The PDK used here is ASAP7 with modified .lib files: the timing, capacitance and power values were changed, while the .lef, .gds and wire RC files are unchanged. All results below are for the modified .lib, and differ from what the original PDK gives.

File: src/rtl/mem_fill_writer_if.sv
// mem_fill_writer_if
//   Write-port bundle between mem_fill_writer and a memory array.
//
//   Handshake: a write transfers on a rising clk edge where wr_en and
//   wr_ready are both high. While wr_en is high and wr_ready is low,
//   the master holds wr_addr and wr_data stable. wr_en never depends
//   combinationally on wr_ready.
//
//   Signals:
//     wr_en     master -> slave  write request valid
//     wr_ready  slave  -> master memory accepts the write this cycle
//     wr_addr   master -> slave  write address (ADDR_W bits)
//     wr_data   master -> slave  write data byte
interface mem_fill_writer_if #(
  parameter int ADDR_W = 4
);
  logic              wr_en;
  logic              wr_ready;
  logic [ADDR_W-1:0] wr_addr;
  logic [7:0]        wr_data;

  modport master (
    output wr_en,
    output wr_addr,
    output wr_data,
    input  wr_ready
  );

  modport slave (
    input  wr_en,
    input  wr_addr,
    input  wr_data,
    output wr_ready
  );
endinterface

File: src/rtl/mem_fill_writer.sv
// mem_fill_writer
//   On start, writes DEPTH bytes to addresses 0..DEPTH-1 over the
//   wr_if valid/ready port. Bytes come from an 8-bit LFSR loaded with
//   SEED at every start (a zero SEED is replaced by 8'h01). Accepted
//   bytes are accumulated into a modulo-256 sum and a running maximum,
//   which are published on sum_out/max_out when the last write is
//   accepted and held until the next run completes or reset.
//
//   Optional build macro MEM_FILL_EXT_DATA_EN: bytes are taken from the
//   din/din_valid/din_ready stream instead of the LFSR (the LFSR is not
//   built). A byte is taken only while no write is pending, and the
//   write is presented the following cycle.
//
//   Ports:
//     clk        rising-edge clock
//     rst_n      asynchronous active-low reset
//     start      begin a run; sampled only in IDLE
//     busy       high while in FILL
//     done       one-cycle pulse after the last write is accepted
//     dbg_state  current FSM state (0 IDLE, 1 FILL, 2 DONE)
//     sum_out    modulo-256 sum of the bytes of the last completed run
//     max_out    largest byte of the last completed run, zero-extended
//     din*       external byte stream (MEM_FILL_EXT_DATA_EN only)
//     wr_if      memory write port (master side)
module mem_fill_writer #(
  parameter int         DEPTH  = 14,
  parameter int         ADDR_W = 4,
  parameter logic [7:0] SEED   = 8'hA5
) (
  input  logic              clk,
  input  logic              rst_n,
  input  logic              start,
  output logic              busy,
  output logic              done,
  output logic [1:0]        dbg_state,
  output logic [7:0]        sum_out,
  output logic [8:0]        max_out,
`ifdef MEM_FILL_EXT_DATA_EN
  input  logic [7:0]        din,
  input  logic              din_valid,
  output logic              din_ready,
`endif
  mem_fill_writer_if.master wr_if
);

  typedef enum logic [1:0] {
    S_IDLE = 2'd0,
    S_FILL = 2'd1,
    S_DONE = 2'd2
  } state_t;

  localparam logic [ADDR_W-1:0] LAST_ADDR = ADDR_W'(DEPTH - 1);

  state_t            r_state;
  state_t            w_next_state;
  logic              r_wr_en;
  logic [ADDR_W-1:0] r_addr;
  logic [7:0]        r_data;
  logic [7:0]        r_sum_acc;
  logic [7:0]        r_max_acc;
  logic [7:0]        r_sum_out;
  logic [8:0]        r_max_out;

  logic              w_start_run;
  logic              w_accept;
  logic              w_last;
  logic [7:0]        w_sum_new;
  logic [7:0]        w_max_new;

`ifndef MEM_FILL_EXT_DATA_EN
  // An all-zero LFSR would lock up, so a zero seed becomes 8'h01.
  localparam logic [7:0] SEED_INIT = (SEED == 8'h00) ? 8'h01 : SEED;

  logic [7:0] r_lfsr;
  logic [7:0] w_lfsr_next;

  assign w_lfsr_next = {r_lfsr[6:0], r_lfsr[7] ^ r_lfsr[5] ^ r_lfsr[4] ^ r_lfsr[3]};
`else
  logic w_take;

  // Only one byte is ever in flight: take a new byte only while no write
  // is waiting for the memory.
  assign din_ready = (r_state == S_FILL) && !r_wr_en;
  assign w_take    = din_valid && din_ready;
`endif

  assign w_start_run = (r_state == S_IDLE) && start;
  assign w_accept    = r_wr_en && wr_if.wr_ready;
  assign w_last      = (r_addr == LAST_ADDR);
  assign w_sum_new   = r_sum_acc + r_data;
  assign w_max_new   = (r_data > r_max_acc) ? r_data : r_max_acc;

  // Next-state logic.
  always_comb begin
    w_next_state = r_state;
    case (r_state)
      S_IDLE:  if (start) w_next_state = S_FILL;
      S_FILL:  if (w_accept && w_last) w_next_state = S_DONE;
      S_DONE:  w_next_state = S_IDLE;
      default: w_next_state = S_IDLE;
    endcase
  end

  always_ff @(posedge clk or negedge rst_n) begin
    if (!rst_n) begin
      r_state <= S_IDLE;
    end else begin
      r_state <= w_next_state;
    end
  end

  // Write port and accumulators.
  always_ff @(posedge clk or negedge rst_n) begin
    if (!rst_n) begin
      r_wr_en   <= 1'b0;
      r_addr    <= '0;
      r_data    <= 8'h00;
      r_sum_acc <= 8'h00;
      r_max_acc <= 8'h00;
      r_sum_out <= 8'h00;
      r_max_out <= 9'h000;
`ifndef MEM_FILL_EXT_DATA_EN
      r_lfsr    <= SEED_INIT;
`endif
    end else if (w_start_run) begin
      r_addr    <= '0;
      r_sum_acc <= 8'h00;
      r_max_acc <= 8'h00;
`ifndef MEM_FILL_EXT_DATA_EN
      r_lfsr    <= SEED_INIT;
      r_data    <= SEED_INIT;
      r_wr_en   <= 1'b1;
`else
      r_wr_en   <= 1'b0;
`endif
    end else if (w_accept) begin
      r_sum_acc <= w_sum_new;
      r_max_acc <= w_max_new;
      if (w_last) begin
        r_wr_en   <= 1'b0;
        r_sum_out <= w_sum_new;
        r_max_out <= {1'b0, w_max_new};
      end else begin
        r_addr <= r_addr + 1'b1;
`ifndef MEM_FILL_EXT_DATA_EN
        r_lfsr <= w_lfsr_next;
        r_data <= w_lfsr_next;
`else
        r_wr_en <= 1'b0;
`endif
      end
`ifdef MEM_FILL_EXT_DATA_EN
    end else if (w_take) begin
      r_data  <= din;
      r_wr_en <= 1'b1;
`endif
    end
  end

  assign busy          = (r_state == S_FILL);
  assign done          = (r_state == S_DONE);
  assign dbg_state     = r_state;
  assign sum_out       = r_sum_out;
  assign max_out       = r_max_out;
  assign wr_if.wr_en   = r_wr_en;
  assign wr_if.wr_addr = r_addr;
  assign wr_if.wr_data = r_data;

endmodule

File: src/flat_wrapper.sv
// flat-port wrapper written by rule: the top's interface ports become plain ports
module mem_fill_writer_flat 
#(
  parameter int         DEPTH  = 14,
  parameter int         ADDR_W = 4,
  parameter logic [7:0] SEED   = 8'hA5
)
  (clk, rst_n, start, busy, done, dbg_state, sum_out, max_out, wr_if_wr_en, wr_if_wr_addr, wr_if_wr_data, wr_if_wr_ready);
  mem_fill_writer_if #(.ADDR_W(ADDR_W)) wr_if_i ();
  input  logic clk;
  input  logic rst_n;
  input  logic start;
  output logic busy;
  output logic done;
  output logic [1:0] dbg_state;
  output logic [7:0] sum_out;
  output logic [8:0] max_out;
  output wire logic [$bits(wr_if_i.wr_en)-1:0] wr_if_wr_en;
  output wire logic [$bits(wr_if_i.wr_addr)-1:0] wr_if_wr_addr;
  output wire logic [$bits(wr_if_i.wr_data)-1:0] wr_if_wr_data;
  input wire logic [$bits(wr_if_i.wr_ready)-1:0] wr_if_wr_ready;
  assign wr_if_wr_en = wr_if_i.wr_en;
  assign wr_if_wr_addr = wr_if_i.wr_addr;
  assign wr_if_wr_data = wr_if_i.wr_data;
  assign wr_if_i.wr_ready = wr_if_wr_ready;
  mem_fill_writer #(.DEPTH(DEPTH), .ADDR_W(ADDR_W), .SEED(SEED)) u_core (.clk(clk), .rst_n(rst_n), .start(start), .busy(busy), .done(done), .dbg_state(dbg_state), .sum_out(sum_out), .max_out(max_out), .wr_if(wr_if_i));
endmodule
File: config.mk
export PLATFORM = asap7
export DESIGN_NAME = mem_fill_writer_flat
export DESIGN_NICKNAME = d
export VERILOG_FILES = /design/src/rtl/mem_fill_writer_if.sv /design/src/rtl/mem_fill_writer.sv /design/src/flat_wrapper.sv
export SDC_FILE = /design/constraint.sdc
export NUM_CORES = 1
export LEC_CHECK = 0
export BC_NLDM_LIB_FILES = /design/modified/asap7sc7p5t_AO_RVT_FF_nldm_211120.lib /design/modified/asap7sc7p5t_INVBUF_RVT_FF_nldm_220122.lib /design/modified/asap7sc7p5t_OA_RVT_FF_nldm_211120.lib /design/modified/asap7sc7p5t_SIMPLE_RVT_FF_nldm_211120.lib /design/modified/asap7sc7p5t_SEQ_RVT_FF_nldm_220123.lib
export BUFFER_PORTS_ARGS = -buffer_cell BUFx2_ASAP7_75t_R
export CAP_MARGIN = 20
export CORE_MARGIN = 1
export CORE_UTILIZATION = 38
export CORNER = BC
export DETAILED_ROUTE_END_ITERATION = 16
export PLACE_DENSITY_LB_ADDON = 0.15
export SLEW_MARGIN = 10
export SYNTH_ARGS = -nofsm -noshare
export SYNTH_HDL_FRONTEND = slang
export SYNTH_SLANG_ARGS = --single-unit
export TNS_END_PERCENT = 50
File: constraint.sdc
# times in ps, capacitances in fF
create_clock -name clk -period 594 [get_ports clk]
set_input_delay 59.4 -clock clk [delete_from_list [all_inputs] [get_ports clk]]
set_output_delay 59.4 -clock clk [all_outputs]
set_load 5 [all_outputs]
File: asap7_excerpts/config.mk
# Excerpt of asap7/config.mk
# A value set with ?= is a default, which the design's own settings replace.
export DONT_USE_CELLS          = *x1p*_ASAP7* *xp*_ASAP7*
export DONT_USE_CELLS          += SDF* ICG*
export IO_PLACER_H             ?= M4
export IO_PLACER_V             ?= M5
export PLACE_DENSITY ?= 0.60
export MIN_ROUTING_LAYER       ?= M2
export MIN_CLK_ROUTING_LAYER   ?= M4
export MAX_ROUTING_LAYER       ?= M7
File: asap7_excerpts/tech.lef
# Excerpt of asap7/lef/asap7_tech_1x_201209.lef
LAYER M1
  TYPE ROUTING ;
  DIRECTION VERTICAL ;
  PITCH 0.036 ;
  WIDTH 0.018 ;
END M1
LAYER M2
  TYPE ROUTING ;
  DIRECTION HORIZONTAL ;
  WIDTH 0.018 ;
  PITCH 0.045 0.036 ;
END M2
LAYER M3
  TYPE ROUTING ;
  DIRECTION VERTICAL ;
  PITCH 0.036 ;
  WIDTH 0.018 ;
END M3
LAYER M4
  TYPE ROUTING ;
  DIRECTION HORIZONTAL ;
  PITCH 0.048 ;
  WIDTH 0.024 ;
END M4
LAYER M5
  TYPE ROUTING ;
  DIRECTION VERTICAL ;
  PITCH 0.048 ;
  WIDTH 0.024 ;
END M5
LAYER M6
  TYPE ROUTING ;
  DIRECTION HORIZONTAL ;
  PITCH 0.064 ;
  WIDTH 0.032 ;
END M6
LAYER M7
  TYPE ROUTING ;
  DIRECTION VERTICAL ;
  PITCH 0.064 ;
  WIDTH 0.032 ;
  TYPE ROUTING ;
  DIRECTION VERTICAL ;
END M7
# Excerpt of asap7/lef/asap7sc7p5t_28_R_1x_220121a.lef
SITE asap7sc7p5t
  CLASS CORE ;
  SIZE 0.054 BY 0.270 ;
END asap7sc7p5t
File: asap7_excerpts/setRC.tcl
# Excerpt of asap7/setRC.tcl
# kohm/um and fF/um, for estimates until the routed wires are extracted.
set_layer_rc -layer M2 -resistance 4.62311E-02 -capacitance 1.84542E-01
set_layer_rc -layer M3 -resistance 3.63251E-02 -capacitance 1.53955E-01
set_layer_rc -layer M4 -resistance 2.03083E-02 -capacitance 1.89434E-01
set_layer_rc -layer M5 -resistance 1.93005E-02 -capacitance 1.71593E-01
set_layer_rc -layer M6 -resistance 1.18619E-02 -capacitance 1.76146E-01
set_layer_rc -layer M7 -resistance 1.25311E-02 -capacitance 1.47030E-01
set_wire_rc -signal -resistance 3.23151E-02 -capacitance 1.73323E-01
set_wire_rc -clock -resistance 5.13971E-02 -capacitance 1.44549E-01
File: asap7_excerpts/modified/cells.lib
/* modified .lib: these are not the original PDK's values */
/* An excerpt, not the whole library; the values are the modified ones that the flow read. It holds,
   for a selection of cell families, the type with the most total area after synthesis (run 1). Some
   cells of the worst setup path after synthesis (run 1) are included. Some of that path's arcs have
   their delay table, with only the index points near the path's slews and loads. Where several
   tables fit an arc's edges, the slowest sets its delay; tables that set no delay on this path are
   left out. The other tables are samples, cut to their first index points. Units and nominal
   conditions, the same in each file, are given once. Other cells, attributes and tables are
   omitted. */
/* /design/modified/asap7sc7p5t_AO_RVT_FF_nldm_211120.lib (modified) */
library (asap7sc7p5t_AO_RVT_FF_nldm_211120) {
  delay_model : table_lookup;
  capacitive_load_unit (1,ff);
  leakage_power_unit : "1pW";
  time_unit : "1ps";
  voltage_unit : "1V";
  nom_voltage : 0.77;
  lu_table_template (delay_template_7x7_x1) {
    variable_1 : input_net_transition;
    variable_2 : total_output_net_capacitance;
  }
  cell (AO21x1_ASAP7_75t_R) {
    area : 0.08748;
    leakage_power () {
      value : 87.7562;
    }
    pin (Y) {
      direction : output;
      function : "(A1 * A2) + (B)";
    }
    pin (A1) {
      direction : input;
      capacitance : 0.74401;
      rise_capacitance : 0.74401;
      fall_capacitance : 0.733916;
    }
    pin (A2) {
      direction : input;
      capacitance : 0.761008;
      rise_capacitance : 0.761008;
      fall_capacitance : 0.760801;
    }
    pin (B) {
      direction : input;
      capacitance : 0.761356;
      rise_capacitance : 0.752182;
      fall_capacitance : 0.761356;
    }
  }
  cell (AOI211x1_ASAP7_75t_R) {
    area : 0.17496;
    pin (Y) {
      direction : output;
      function : "(!A1 * !B * !C) + (!A2 * !B * !C)";
      timing () {
        related_pin : "B";
        timing_sense : negative_unate;
        timing_type : combinational;
        when : "(!A1 * A2 * !C)";
        cell_rise (delay_template_7x7_x1) {
          index_1 ("10, 20");
          index_2 ("0.72, 1.44");
          values ( \
            "12.8968, 16.3556", \
            "15.2006, 19.088" \
          );
        }
      }
    }
    pin (A1) {
      direction : input;
      capacitance : 1.09892;
      rise_capacitance : 1.08852;
      fall_capacitance : 1.09892;
    }
    pin (A2) {
      direction : input;
      capacitance : 1.1964;
      rise_capacitance : 1.17742;
      fall_capacitance : 1.1964;
    }
    pin (B) {
      direction : input;
      capacitance : 1.17009;
      rise_capacitance : 1.15051;
      fall_capacitance : 1.17009;
    }
    pin (C) {
      direction : input;
      capacitance : 1.27162;
      rise_capacitance : 1.27162;
      fall_capacitance : 1.26964;
    }
  }
}
/* /design/modified/asap7sc7p5t_INVBUF_RVT_FF_nldm_220122.lib (modified) */
library (asap7sc7p5t_INVBUF_RVT_FF_nldm_211120) {
  lu_table_template (delay_template_7x7_x1) {
    variable_1 : input_net_transition;
    variable_2 : total_output_net_capacitance;
  }
  cell (BUFx2_ASAP7_75t_R) {
    area : 0.0729;
    leakage_power () {
      value : 166.129;
    }
    pin (Y) {
      direction : output;
      function : "A";
    }
    pin (A) {
      direction : input;
      capacitance : 0.571272;
      rise_capacitance : 0.571272;
      fall_capacitance : 0.570939;
    }
  }
  cell (BUFx3_ASAP7_75t_R) {
    area : 0.08748;
    pin (Y) {
      direction : output;
      function : "A";
      timing () {
        related_pin : "A";
        timing_sense : positive_unate;
        timing_type : combinational;
        cell_fall (delay_template_7x7_x1) {
          index_1 ("20, 40");
          index_2 ("2.88, 5.76, 11.52, 23.04");
          values ( \
            "19.9598, 22.8917, 28.0891, 37.8983", \
            "25.049, 28.1109, 33.4106, 43.2663" \
          );
        }
      }
    }
    pin (A) {
      direction : input;
      capacitance : 0.686578;
      rise_capacitance : 0.686432;
      fall_capacitance : 0.686578;
    }
  }
  cell (INVx1_ASAP7_75t_R) {
    area : 0.04374;
    leakage_power () {
      value : 61.6446;
    }
    pin (Y) {
      direction : output;
      function : "!A";
      timing () {
        related_pin : "A";
        timing_sense : negative_unate;
        timing_type : combinational;
        cell_rise (delay_template_7x7_x1) {
          index_1 ("40, 80, 160");
          index_2 ("1.44, 2.88");
          values ( \
            "14.3092, 19.9399", \
            "19.3349, 26.8407", \
            "26.3239, 36.3246" \
          );
        }
      }
    }
    pin (A) {
      direction : input;
      capacitance : 0.704227;
      rise_capacitance : 0.704188;
      fall_capacitance : 0.704227;
    }
  }
}
/* /design/modified/asap7sc7p5t_OA_RVT_FF_nldm_211120.lib (modified) */
library (asap7sc7p5t_OA_RVT_FF_nldm_211120) {
  lu_table_template (delay_template_7x7_x1) {
    variable_1 : input_net_transition;
    variable_2 : total_output_net_capacitance;
  }
  cell (OA211x2_ASAP7_75t_R) {
    area : 0.11664;
    leakage_power () {
      value : 156.015;
    }
    pin (Y) {
      direction : output;
      function : "(A1 * B * C) + (A2 * B * C)";
    }
    pin (A1) {
      direction : input;
      capacitance : 0.627753;
      rise_capacitance : 0.622501;
      fall_capacitance : 0.627753;
    }
    pin (A2) {
      direction : input;
      capacitance : 0.661686;
      rise_capacitance : 0.661278;
      fall_capacitance : 0.661686;
    }
    pin (B) {
      direction : input;
      capacitance : 0.50694;
      rise_capacitance : 0.50694;
      fall_capacitance : 0.499138;
    }
    pin (C) {
      direction : input;
      capacitance : 0.518823;
      rise_capacitance : 0.518823;
      fall_capacitance : 0.509405;
    }
  }
  cell (OA21x2_ASAP7_75t_R) {
    area : 0.10206;
    pin (Y) {
      direction : output;
      function : "(A1 * B) + (A2 * B)";
      timing () {
        related_pin : "A2";
        timing_sense : positive_unate;
        timing_type : combinational;
        cell_rise (delay_template_7x7_x1) {
          index_1 ("10, 20, 40");
          index_2 ("1.44, 2.88");
          values ( \
            "24.0593, 27.7408", \
            "28.0123, 31.6842", \
            "33.4205, 37.1883" \
          );
        }
      }
    }
    pin (A1) {
      direction : input;
      capacitance : 0.717294;
      rise_capacitance : 0.707739;
      fall_capacitance : 0.717294;
    }
    pin (A2) {
      direction : input;
      capacitance : 0.752248;
      rise_capacitance : 0.752248;
      fall_capacitance : 0.752168;
    }
    pin (B) {
      direction : input;
      capacitance : 0.738132;
      rise_capacitance : 0.738132;
      fall_capacitance : 0.729932;
    }
  }
}
/* /design/modified/asap7sc7p5t_SIMPLE_RVT_FF_nldm_211120.lib (modified) */
library (asap7sc7p5t_SIMPLE_RVT_FF_nldm_250407) {
  lu_table_template (delay_template_7x7) {
    variable_1 : input_net_transition;
    variable_2 : total_output_net_capacitance;
  }
  power_lut_template (power_template_7x7) {
    variable_1 : input_transition_time;
    variable_2 : total_output_net_capacitance;
  }
  cell (AND2x2_ASAP7_75t_R) {
    area : 0.08748;
    cell_leakage_power : 111.495;
    leakage_power () {
      value : 111.495;
    }
    pin (Y) {
      direction : output;
      function : "(A * B)";
      timing () {
        related_pin : "A";
        timing_sense : positive_unate;
        timing_type : combinational;
        cell_rise (delay_template_7x7) {
          index_1 ("5, 10");
          index_2 ("1.44, 2.88");
          values ( \
            "13.1938, 15.453", \
            "14.0745, 16.3315" \
          );
        }
      }
    }
    pin (A) {
      direction : input;
      capacitance : 0.718219;
      rise_capacitance : 0.718219;
      fall_capacitance : 0.70388;
    }
    pin (B) {
      direction : input;
      capacitance : 0.732804;
      rise_capacitance : 0.731697;
      fall_capacitance : 0.732804;
    }
  }
  cell (MAJx2_ASAP7_75t_R) {
    area : 0.13122;
    cell_leakage_power : 161.507;
    leakage_power () {
      value : 161.507;
    }
    pin (Y) {
      direction : output;
      function : "(A * B) + (A * C) + (B * C)";
      timing () {
        related_pin : "C";
        timing_sense : positive_unate;
        timing_type : combinational;
        when : "(!A * B)";
        cell_fall (delay_template_7x7) {
          index_1 ("40, 80, 160");
          index_2 ("1.44, 2.88, 5.76");
          values ( \
            "44.3606, 48.6068, 55.583", \
            "53.612, 58.0966, 65.2737", \
            "67.0994, 71.9358, 79.5029" \
          );
        }
      }
    }
    pin (A) {
      direction : input;
      capacitance : 0.600681;
      rise_capacitance : 0.600681;
      fall_capacitance : 0.600403;
    }
    pin (B) {
      direction : input;
      capacitance : 1.13814;
      rise_capacitance : 1.12808;
      fall_capacitance : 1.13814;
    }
    pin (C) {
      direction : input;
      capacitance : 0.980125;
      rise_capacitance : 0.977804;
      fall_capacitance : 0.980125;
    }
  }
  cell (NAND2x1_ASAP7_75t_R) {
    area : 0.08748;
    cell_leakage_power : 125.599;
    leakage_power () {
      value : 125.599;
    }
    pin (Y) {
      direction : output;
      function : "(!A) + (!B)";
      timing () {
        related_pin : "A";
        timing_sense : negative_unate;
        timing_type : combinational;
        cell_rise (delay_template_7x7) {
          index_1 ("5, 10, 20");
          index_2 ("0.72, 1.44, 2.88");
          values ( \
            "12.0202, 15.1237, 21.1564", \
            "14.5607, 17.6827, 23.7565", \
            "19.0562, 22.7709, 29.0842" \
          );
        }
      }
      internal_power () {
        related_pin : "B";
        rise_power (power_template_7x7) {
          index_1 ("5, 10, 20");
          index_2 ("0.72, 1.44");
          values ( \
            "0.194244, 0.212372", \
            "0.177162, 0.19289", \
            "0.171123, 0.180532" \
          );
        }
      }
    }
    pin (A) {
      direction : input;
      capacitance : 1.35951;
      rise_capacitance : 1.35951;
      fall_capacitance : 1.31709;
    }
    pin (B) {
      direction : input;
      capacitance : 1.36149;
      rise_capacitance : 1.35946;
      fall_capacitance : 1.36149;
    }
  }
  cell (NOR2x1_ASAP7_75t_R) {
    area : 0.08748;
    cell_leakage_power : 92.6633;
    leakage_power () {
      value : 92.6633;
    }
    pin (Y) {
      direction : output;
      function : "(!A * !B)";
      timing () {
        related_pin : "B";
        timing_sense : negative_unate;
        timing_type : combinational;
        cell_rise (delay_template_7x7) {
          index_1 ("5, 10, 20");
          index_2 ("0.72, 1.44, 2.88");
          values ( \
            "5.61466, 7.45926, 11.0169", \
            "6.9097, 8.86429, 12.451", \
            "8.57162, 11.1883, 15.3863" \
          );
        }
      }
    }
    pin (A) {
      direction : input;
      capacitance : 1.28554;
      rise_capacitance : 1.24225;
      fall_capacitance : 1.28554;
    }
    pin (B) {
      direction : input;
      capacitance : 1.30294;
      rise_capacitance : 1.30294;
      fall_capacitance : 1.30063;
    }
  }
  cell (OR3x1_ASAP7_75t_R) {
    area : 0.08748;
    cell_leakage_power : 143.429;
    leakage_power () {
      value : 143.429;
    }
    pin (Y) {
      direction : output;
      function : "(A) + (B) + (C)";
      timing () {
        related_pin : "A";
        timing_sense : positive_unate;
        timing_type : combinational;
        cell_rise (delay_template_7x7) {
          index_1 ("5, 10");
          index_2 ("0.72, 1.44, 2.88");
          values ( \
            "14.9783, 18.0992, 23.9487", \
            "17.0883, 20.2131, 26.0739" \
          );
        }
      }
    }
    pin (A) {
      direction : input;
      capacitance : 0.601399;
      rise_capacitance : 0.601399;
      fall_capacitance : 0.60027;
    }
    pin (B) {
      direction : input;
      capacitance : 0.564132;
      rise_capacitance : 0.553343;
      fall_capacitance : 0.564132;
    }
    pin (C) {
      direction : input;
      capacitance : 0.594567;
      rise_capacitance : 0.58251;
      fall_capacitance : 0.594567;
    }
  }
  cell (TIEHIx1_ASAP7_75t_R) {
    area : 0.04374;
    cell_leakage_power : 1.51348;
    leakage_power () {
      value : 1.51348;
    }
    pin (H) {
      direction : output;
      function : "1";
    }
  }
  cell (XNOR2x2_ASAP7_75t_R) {
    area : 0.16038;
    cell_leakage_power : 305.643;
    leakage_power () {
      value : 305.643;
    }
    pin (Y) {
      direction : output;
      function : "(A * B) + (!A * !B)";
      internal_power () {
        related_pin : "B";
        rise_power (power_template_7x7) {
          index_1 ("5, 10, 20");
          index_2 ("1.44, 2.88, 5.76");
          values ( \
            "1.25563, 1.27545, 1.29227", \
            "1.24364, 1.26227, 1.28012", \
            "1.23637, 1.25537, 1.27338" \
          );
        }
      }
    }
    pin (A) {
      direction : input;
      capacitance : 0.898259;
      rise_capacitance : 0.892939;
      fall_capacitance : 0.898259;
    }
    pin (B) {
      direction : input;
      capacitance : 0.841902;
      rise_capacitance : 0.841902;
      fall_capacitance : 0.76212;
    }
  }
  cell (XOR2x1_ASAP7_75t_R) {
    area : 0.17496;
    pin (Y) {
      direction : output;
      function : "(A * !B) + (!A * B)";
      timing () {
        related_pin : "B";
        timing_sense : positive_unate;
        timing_type : combinational;
        when : "!A";
        cell_rise (delay_template_7x7) {
          index_1 ("10, 20, 40, 80");
          index_2 ("0.72, 1.44, 2.88");
          values ( \
            "22.0225, 24.894, 30.4035", \
            "24.8872, 27.8696, 33.4986", \
            "29.2326, 32.1917, 37.7821", \
            "34.4984, 37.5239, 43.1984" \
          );
        }
      }
    }
    pin (A) {
      direction : input;
      capacitance : 1.41137;
      rise_capacitance : 1.41137;
      fall_capacitance : 1.40079;
    }
    pin (B) {
      direction : input;
      capacitance : 1.40844;
      rise_capacitance : 1.40844;
      fall_capacitance : 1.35748;
    }
  }
}
/* /design/modified/asap7sc7p5t_SEQ_RVT_FF_nldm_220123.lib (modified) */
library (asap7sc7p5t_SEQ_RVT_FF_nldm_220123) {
  lu_table_template (delay_template_7x7) {
    variable_1 : input_net_transition;
    variable_2 : total_output_net_capacitance;
  }
  power_lut_template (passive_power_template_7x1) {
    variable_1 : input_transition_time;
  }
  cell (DFFASRHQNx1_ASAP7_75t_R) {
    area : 0.37908;
    leakage_power () {
      value : 312.7;
    }
    pin (QN) {
      direction : output;
      function : "IQN";
      timing () {
        related_pin : "CLK";
        timing_sense : non_unate;
        timing_type : rising_edge;
        cell_fall (delay_template_7x7) {
          index_1 ("5, 10, 20");
          index_2 ("0.72, 1.44, 2.88");
          values ( \
            "58.4358, 64.7051, 74.8106", \
            "60.8874, 67.1646, 77.2712", \
            "65.3709, 71.6382, 81.7586" \
          );
        }
      }
    }
    pin (CLK) {
      direction : input;
      capacitance : 0.598751;
      rise_capacitance : 0.598751;
      fall_capacitance : 0.59852;
      internal_power () {
        when : "(!D * !RESETN * !SETN * !QN)";
        rise_power (passive_power_template_7x1) {
          index_1 ("5, 10");
          values ( \
            "0.35457, 0.34944" \
          );
        }
      }
    }
    pin (D) {
      direction : input;
      capacitance : 0.741881;
      rise_capacitance : 0.741881;
      fall_capacitance : 0.738408;
    }
    pin (RESETN) {
      direction : input;
      capacitance : 0.955462;
      rise_capacitance : 0.955462;
      fall_capacitance : 0.952361;
    }
    pin (SETN) {
      direction : input;
      capacitance : 1.38571;
      rise_capacitance : 1.38291;
      fall_capacitance : 1.38571;
    }
    ff (IQN,IQNN) {
      clear : "!SETN";
      clocked_on : "CLK";
      next_state : "!D";
      preset : "!RESETN";
    }
  }
}
Results with the modified .lib:
======== Yosys cells after proc, flatten, opt, wreduce, memory -nomap -nowiden ========
Cells that the tools add are included.
cells by class
  add/sub/neg operators ................... 2
  $lt $le $gt $ge ......................... 1
  equal/unequal tests ..................... 6
  multiplexer cells ....................... 17
  bitwise gates (word level) .............. 4
  reductions and logical operators ........ 10
operators by type and width
  kind                                                   number
  2-to-1 mux 8 bit                                       8
  2-to-1 mux 4 bit                                       3
  adder 8 bit                                            1
  > comparator 8 bit                                     1
  AND reduction 2 bit                                    3
  adder 4 x 1 -> 4 bit, second input constant            1
  equality test 4 bit, second input constant             1
  2-to-1 mux 2 bit                                       2
  inequality test 2 x 1 -> 1 bit, second input constant  2
  case mux 2 bit (2 select lines)                        1
  nonzero test 2 bit                                     2
  logical AND 1 bit                                      3
  2-to-1 mux 1 bit                                       3
  AND reduction 3 bit                                    1
  XOR 1 bit                                              3
  equality test 2 x 1 -> 1 bit, second input constant    1
  equality test 2 bit, second input constant             1
  logical NOT 2 bit                                      1
  inequality test 2 bit, second input constant           1
  inverter 1 bit                                         1
word-level totals
  bits in registers ....................... 55
  word-level logic and storage cells ...... 49

======== Logic depth before layout (Yosys ltp) ========
Gate-level depths: netlist (run 1).
  depth in word-level cells ............... 6
  depth in mapped cells ................... 11

======== Worst setup path before layout (run 1) ========
OpenSTA, ideal clock, no wires.
  kind .................................... register to register
  from .................................... reg u_core.r_data[0] (netlist: u_core.wr_if.wr_data[0])
  to ...................................... reg u_core.r_sum_out[7] (netlist: u_core.sum_out[7])
  data arrival time ....................... 369.6 ps
  required time ........................... 569.7 ps
  setup slack ............................. 200.1 ps
  stages on the path, launching flop included .. 12
  clock period less this slack ............ 393.9 ps
  cells stage by stage .................... DFFASRHQNx1 -> BUFx3 -> NOR2x1 -> FAx1 -> INVx1 -> FAx1 -> MAJx2 -> OA221x2 -> AOI211x1 -> XNOR2x2 -> XOR2x1 -> OA21x2
on the way
  cells in the longest elaborated chain, start to end .. 1
RTL lines
  what                    line                    text
  start, declared         mem_fill_writer.sv:58   logic [7:0] r_data;
  start signal, assigned  mem_fill_writer.sv:147  r_data <= w_lfsr_next;
  adder 8 bit             mem_fill_writer.sv:90   assign w_sum_new = r_sum_acc + r_data;
  end signal, assigned    mem_fill_writer.sv:141  r_sum_out <= w_sum_new;
  end, declared           mem_fill_writer.sv:61   logic [7:0] r_sum_out;
No other way between the ends.
A chain may end at the register's enable or synchronous reset.

======== Worst setup path after layout (run 1) ========
Same ends and word-level chain as after synthesis.

======== Cells and area after synthesis (run 1), for the excerpt's cell types ========
cells by type
  library cell      number  total area (um2)
  DFFASRHQNx1       51      19.333
  XNOR2x2           17      2.726
  NAND2x1           29      2.537
  OA211x2           17      1.983
  INVx1             41      1.793
  AO21x1            19      1.662
  AND2x2            18      1.575
  OA21x2            15      1.531
  BUFx2             12      0.875
  OR3x1             9       0.787
  AOI211x1          3       0.525
  MAJx2             4       0.525
  BUFx3             4       0.350
  NOR2x1            4       0.350
  XOR2x1            1       0.175
  TIEHIx1           1       0.044
  other types (30)  90      12.218
  all cells         335     48.989

======== Slew, load and delay along the worst setup path after synthesis (run 1) ========
OpenSTA, ideal clock, no wires.
start of the path
  kind .................................... register to register
  launch clock arrival .................... 0.0 ps
arc by arc
  library cell  timing arc  edge in and out  input transition (ps)  load (fF)  arc delay (ps)  output arrival (ps)
  DFFASRHQNx1   CLK to QN   rise to fall     0.0                    0.69       55.7            55.7
  BUFx3         A to Y      fall to fall     22.6                   8.54       26.1            81.8
  NOR2x1        B to Y      fall to rise     18.9                   1.50       11.1            92.9
  FAx1          CI to CON   rise to fall     16.6                   1.68       30.1            123.0
  INVx1         A to Y      fall to rise     44.1                   1.50       15.1            138.1
  FAx1          CI to CON   rise to fall     18.3                   1.87       32.3            170.4
  MAJx2         C to Y      fall to fall     58.4                   2.40       51.5            221.9
  OA221x2       B2 to Y     fall to fall     19.9                   1.17       38.5            260.4
  AOI211x1      B to Y      fall to rise     14.4                   0.84       14.5            274.9
  XNOR2x2       B to Y      rise to rise     24.0                   3.24       41.6            316.5
  XOR2x1        B to Y      rise to rise     22.0                   0.75       25.5            341.9
  OA21x2        A2 to Y     rise to rise     25.2                   0.74       27.6            369.6
end of the path
  data arrival time ....................... 369.6 ps
  required time ........................... 569.7 ps
  setup slack ............................. 200.1 ps

Results with the modified .lib:
==> key figures, run 1 <==
Synth
  – Count leader, synth: DFFASRHQNx1
  – Post-synth cell types: 46
  – Dominant cells by area after synthesis: DFFASRHQNx1, XNOR2x2, NAND2x1
  – Main combinational cell family by area after synthesis: compound AO/OA/AOI/OAI gates
  – Adder-Cell Fraction of Synth Area: 1.90%
  – Yosys warning total: 1
  – Mapped Cells: 335
  – Area leader, netlist: DFFASRHQNx1
  – Share of the synthesized area in the top cell type: 39.5%
  – Complex-gate fraction of the synthesized area: 23.0%
  – Mapped Area: 49.0 sq um
  – Post-synthesis simple-gate area fraction: 18.3%
  – Seq/Total Area, Yosys: 39.5%
  – Post-synthesis xor/xnor area fraction: 7.98%
  – Syn_area_per_cell: 0.146 sq um
  – Post-synth ARST share: 100%
  – Yosys reg bits: 51
  – Post-synth top cells: DFFASRHQNx1, INVx1, NAND2x1, AO21x1, AND2x2
  – Most used DFF post-synth: DFFASRHQNx1

Place
  – Hpwl dp: 701 um
  – Port bufs: 36
  – Routability cong.: 0.563

Setup path
  – CP most frequent cell: FAx1
  – Maximum fanout along the worst path: 7
  – Crit path launch type: flip-flop
  – R2R setup slack: 145 ps
  – Worst r2r path cells: 10
  – Crit-path cells: NOR2x1 > FAx1 > INVx1 > FAx1 > MAJx2 > OA221x2 > AOI211x1 > XNOR2x2 > XOR2x1 > OA21x2
  – Slowest-stage cell, CP: DFFASRHQNx1
  – Top Family by Delay on Critical Path: adder cells
  – Worst Path Arrival: 479 ps
  – Critical Path End Type: flip-flop
  – Max stage delay on crit path: 114 ps
  – Reg2Reg Capture Point: u_core.sum_out[7]$_DFFE_PN0P_
  – Crit Path Category: flip-flop to flip-flop
  – Reg-to-Reg Start: u_core.wr_if.wr_data[0]$_DFFE_PN0P_
  – Worst path buffer plus inverter count: 1
  – Req. time, crit path: 624 ps

Cells and area
  – Area occupied by registers: 19.3 sq um
  – Multi-input logic area: 25.1 sq um
  – Share of layout cells above drive strength 1: 37.3%
  – Area Growth Syn to Fin: 12.0%
  – Nets: 410
  – Fillers: 671
  – Antenna Diode Count: 0

Power and ir drop
  – Total Power: 1.16 mW
  – VDD IR max: 0.00682 V
  – Pleak: 45.0 nW
  – P per Cell Area: 21100 nW/um^2

Timing
  – Fmax: 2.23 GHz
  – RSZ-0062 raised after global routing: no
  – Slew Limit Fails: 0
  – Worst slew margin: 27.9%
  – Setup TNS: 0 ps
  – Final Skew: 4.76 ps
  – Worst slew pin tran: 231 ps
  – Period utilization: 75.6%
  – Final Hold Viols: 0
  – Setup violations, final: 0
  – Clock period minus worst slack: 449 ps

CTS
  – Worst skew pair latency: 51 ps
  – Postcts setup bufs: 0
  – CTS tree: built
  – Hold_buf cts: 0
  – Max clock buf depth: 2
  – CTS root buf: BUFx4
  – Num CTS Buffers: 5
  – H-tree depth: 2
  – Post-cts resize count: 0
  – # clock sinks: 51
  – CTS clock-pin slew for the worst setup and hold paths: 28 ps

GRT
  – GR Overflow Total: 0
  – Gr usage total: 6.70%
  – Global-route wire length before repair: 1530 um
  – Vias in the first global route: 2990
  – Pin count of the biggest net entering global routing: 52

Outcome
  – Status: complete, no violations

Floorplanning
  – Die ar.: 178 sq um
  – Total core area: 125 sq um
  – Num rows: 41
  – Starting density of the core: 39.2%
  – Die width: 13.4 um
  – DIE HEIGHT: 13.4 um
  – I/O pins: 38

Routing
  – Drt first pass iters: 4
  – Vias per Instance: 6.60
  – Antenna-violating nets left: 0
  – DRC Markers: 0
  – Initial DRC count: 49
  – Routed wire length: 946 um
  – Wirelength per Cell: 1.94 um
  – Via count: 3215

Job
  – MaxCap Viol Count: 0

Worst hold path
  – Worst Hold Class: input pin to async pin
[state kept, by name, indices dropped and copies added, names as in the netlist]
signal	flops
u_core.dbg_state	2
u_core.max_out	8
u_core.r_lfsr	8
u_core.r_max_acc	8
u_core.r_sum_acc	8
u_core.sum_out	8
u_core.wr_if.wr_addr	4
u_core.wr_if.wr_data	4
u_core.wr_if.wr_en	1
[power by group]
group | switching [mW] | internal (mW) | total (mW)
registers | 0.0858 | 0.238 | 0.324
logic | 0.372 | 0.365 | 0.737
clock network | 0.0486 | 0.0462 | 0.0948
total | 0.507 | 0.649 | 1.16
[through the flow]
step	instances	hold WS (ps)	worst slack, ps	instance area (sq um)	utilization, %
floorplan	385	18.1	200	51.2	-
global placement	479	64.4	159	53.8	43.1
detailed placement	479	65.4	152	53.8	43.1
CTS	487	31.1	145	54.9	43.9
global route	487	32.0	131	54.9	43.9
finish	487	24.5	145	54.9	43.9
[cell usage in the layout, fill, tap and decap left out, drive strengths merged, types with 5 or more instances in the layout]
cell type,Yosys,routed
AND4,9,9
OR3,9,9
TIEHI,1,51
OA21,15,15
AND2,19,19
OAI21,8,8
AO21,19,19
AO31,5,5
AND3,15,15
OA211,17,17
XNOR2,20,20
AO211,5,5
DFFASRHQN,51,51
NAND2,31,31
INV,45,46
BUF,25,44
[worst max path at each step]
stage | startpoint | endpoint | slack, ps | cells after the start
2_1_floorplan | u_core.wr_if.wr_data[0]$_DFFE_PN0P_ | u_core.sum_out[7]$_DFFE_PN0P_ | 200 | 11
3_3_place_gp | u_core.wr_if.wr_data[0]$_DFFE_PN0P_ | u_core.sum_out[7]$_DFFE_PN0P_ | 159 | 10
3_5_place_dp | u_core.wr_if.wr_data[0]$_DFFE_PN0P_ | u_core.sum_out[7]$_DFFE_PN0P_ | 152 | 10
4_1_cts | u_core.wr_if.wr_data[0]$_DFFE_PN0P_ | u_core.sum_out[7]$_DFFE_PN0P_ | 145 | 10
5_1_grt | u_core.wr_if.wr_data[0]$_DFFE_PN0P_ | u_core.sum_out[7]$_DFFE_PN0P_ | 131 | 10
6_report | u_core.wr_if.wr_data[0]$_DFFE_PN0P_ | u_core.sum_out[7]$_DFFE_PN0P_ | 145 | 10
[final cells by class]
cell class | count | share of cell area, %
clock inverters | 1 | 0.133
clock buffers | 7 | 1.73
repair buffers | 37 | 4.94
multi-input cells | 212 | 45.7
well taps | 82 | 4.36
inverters | 45 | 3.72
flip-flops and latches | 51 | 35.2
tie cells | 52 | 4.15
[logic make-up after synthesis]
group / Yosys count
AOI/OAI and AO/OA: 87
xor gates and xnor gates: 24
adders and majority gates: 6
buffers and inverters: 70
DFF: 51
other: 2
and+or+nand+nor: 95
[layer usage]
layer | track usage [%] | routed length (um) | vias to the layer above
M2 | 16.4 | 413 | 1858
M3 | 12.8 | 448 | 134
M6 | 0 | 0 | 0
M7 | 0 | 0 | -
M1 | - | - | 1197
M5 | 1.99 | 29 | 0
M4 | 1.77 | 55 | 26
(Power assumes the default switching activity.)
==> inputs of run 2 (changes only) <==
==> constraint.sdc (replaced) <==
# times in ps, capacitances in fF
create_clock -name clk -period 365 [get_ports clk]
set_input_delay 36.5 -clock clk [delete_from_list [all_inputs] [get_ports clk]]
set_output_delay 36.5 -clock clk [all_outputs]
set_load 5 [all_outputs]
Results with the modified .lib:
==> run 2 against run 1 <==
Die area unchanged. Flip-flop and latch count unchanged. The flow now finishes with violations (setup timing). Clock skew down 0.10 ps. First-iteration DRC count up 88%. Hold slack worse by 18 ps. Final cell count up 5.1%. Global-route usage up 0.25 points. Via count up 3.5%.
==> key figures, run 2 (same netlist as run 1, synthesis figures left out) <==
Setup path
  – Worst path buffer plus inverter count: 1
  – Crit path launch type: flip-flop
  – CP most frequent cell: FAx1
  – Crit Path Category: flip-flop to flip-flop
  – Req. time, crit path: 396 ps
  – Top Family by Delay on Critical Path: adder cells
  – Critical Path End Type: flip-flop
  – Slowest-stage cell, CP: DFFASRHQNx1
  – Maximum fanout along the worst path: 3
  – Max stage delay on crit path: 79 ps
  – Worst Path Arrival: 418 ps
  – Crit-path cells: NOR2x1 > FAx1 > INVx1 > FAx1 > MAJx2 > OA221x2 > AOI211x1 > XNOR2x2 > XOR2x1 > OA21x2

CTS
  – Worst skew pair latency: 51 ps
  – # clock sinks: 51
  – Hold_buf cts: 0
  – CTS tree: built
  – CTS root buf: BUFx4
  – Num CTS Buffers: 5
  – H-tree depth: 2
  – Max clock buf depth: 2
  – Post-cts resize count: 0
  – CTS clock-pin slew for the worst setup and hold paths: 28 ps

Timing
  – Period utilization: 106%
  – Slew Limit Fails: 0
  – Worst slew margin: 30.1%
  – Worst slew pin tran: 224 ps
  – RSZ-0062 raised after global routing: yes
  – Final Skew: 4.66 ps
  – Clock period minus worst slack: 388 ps
  – Final Hold Viols: 0
  – Fmax: 2.58 GHz
  – Post-route setup slack: -22.6 ps
  – Setup violations, final: 2

Floorplanning
  – DIE HEIGHT: 13.4 um
  – Die ar.: 178 sq um
  – I/O pins: 38
  – Num rows: 41
  – Total core area: 125 sq um
  – Starting density of the core: 39.2%
  – Die width: 13.4 um

Cells and area
  – Area occupied by registers: 19.3 sq um
  – Nets: 435
  – Antenna Diode Count: 0
  – Finished Cell Area: 57.0 sq um
  – Multi-input logic area: 25.1 sq um
  – Area Growth Syn to Fin: 16.4%
  – Fillers: 692
  – Share of layout cells above drive strength 1: 40.9%
  – Most frequent cells in the layout: DFFASRHQNx1, TIEHIx1, INVx1, BUFx2, NAND2x1
  – Post-route core utilization: 45.7%

Routing
  – Wirelength per Cell: 1.92 um
  – Via count: 3326
  – DRC Markers: 0
  – Routed wire length: 984 um
  – Antenna-violating nets left: 0
  – Vias per Instance: 6.50
  – Drt first pass iters: 3
  – Initial DRC count: 92

Place
  – Post-DP Area: 55.8 sq um
  – Routability cong.: 0.541
  – Hpwl dp: 727 um
  – Port bufs: 36

GRT
  – Vias in the first global route: 3096
  – GR Overflow Total: 0
  – Gr usage total: 6.94%
  – Pin count of the biggest net entering global routing: 52
  – Global-route wire length before repair: 1580 um

Outcome
  – Status: complete, but fails checks
  – Failing checks: setup timing

Job
  – MaxCap Viol Count: 0

Power and ir drop
  – VDD IR max: 0.0116 V
  – Pleak: 48.6 nW
  – P per Cell Area: 34300 nW/um^2

Worst hold path
  – Worst Hold Class: input pin to async pin
==> run 2: worst reg2reg max path, stage delays in order, from the launching register on <==
cell and delay [ps]:
DFFASRHQNx1 79, NOR2x1 14, FAx1 31, INVx1 15, FAx1 30, MAJx2 49, OA221x2 39, AOI211x1 15
XNOR2x2 43, XOR2x1 26, OA21x2 28
==> run 2: final timing paths <==
| path | cells past startpoint | slack (ps) | to | from |
|---|---|---|---|---|
| worst max-delay path | 10 | -23 | u_core.sum_out[7]$_DFFE_PN0P_ | u_core.r_sum_acc[0]$_DFFE_PN0P_ |
| worst max register to register | 10 | -23 | u_core.sum_out[7]$_DFFE_PN0P_ | u_core.r_sum_acc[0]$_DFFE_PN0P_ |
| worst min-delay path | 1 | 6 | u_core.wr_if.wr_addr[3]$_DFFE_PN0P_ | rst_n |
| min in group clk | 3 | 10 | u_core.r_max_acc[0]$_DFFE_PN0P_ | start |
| worst min register to register | 1 | 64 | u_core.max_out[7]$_DFFE_PN0P_ | u_core.max_out[7]$_DFFE_PN0P_ |
| max in group asynchronous | 1 | 248 | u_core.r_lfsr[5]$_DFFE_PN1P_ | rst_n |
==> run 2: cell type report <==
| cell class | instances | share of cell area (%) |
|---|---|---|
| Tap cell | 82 | 4.19 |
| Tie cell | 52 | 3.99 |
| Sequential cell | 51 | 33.9 |
| Inverter | 45 | 3.58 |
| Multi-Input combinational cell | 212 | 44.0 |
| Timing Repair Buffer | 62 | 8.59 |
| Clock inverter | 1 | 0.128 |
| Clock buffer | 7 | 1.66 |
==> run 2: metrics by stage <==
step / setup TNS [ps] / hold WS [ps] / instances / setup WS (ps) / total power [mW]
floorplan: -41.9 / -4.77 / 385 / -28.1 / 1.64
global placement: -11.3 / 63.5 / 502 / -11.3 / 1.79
detailed placement: -18.1 / 64.1 / 502 / -15.8 / 1.80
CTS: -32.9 / 10.3 / 510 / -23.8 / 1.96
global route: -59.4 / 9.42 / 512 / -32.8 / 2.03
finish: -30.7 / 6.28 / 512 / -22.6 / 1.96
==> run 2: power by group <==
part / total, mW / internal (mW) / switching [mW]
clock network: 0.155 / 0.0753 / 0.0800
logic: 1.33 / 0.659 / 0.668
registers: 0.476 / 0.385 / 0.0917
total: 1.96 / 1.12 / 0.840
==> run 2: layer usage <==
metal | vias up | global-route usage (%) | wire [um]
M2 | 1880 | 16.9 | 413
M3 | 170 | 13.6 | 476
M5 | 0 | 1.99 | 27
M6 | 0 | 0 | 0
M1 | 1247 | - | -
M7 | - | 0 | 0
M4 | 29 | 1.52 | 67
==> run 2: timing repair <==
item,CTS,global route
setup endpoints to repair,2,4
pin swaps,1,1
setup buffers,0,2
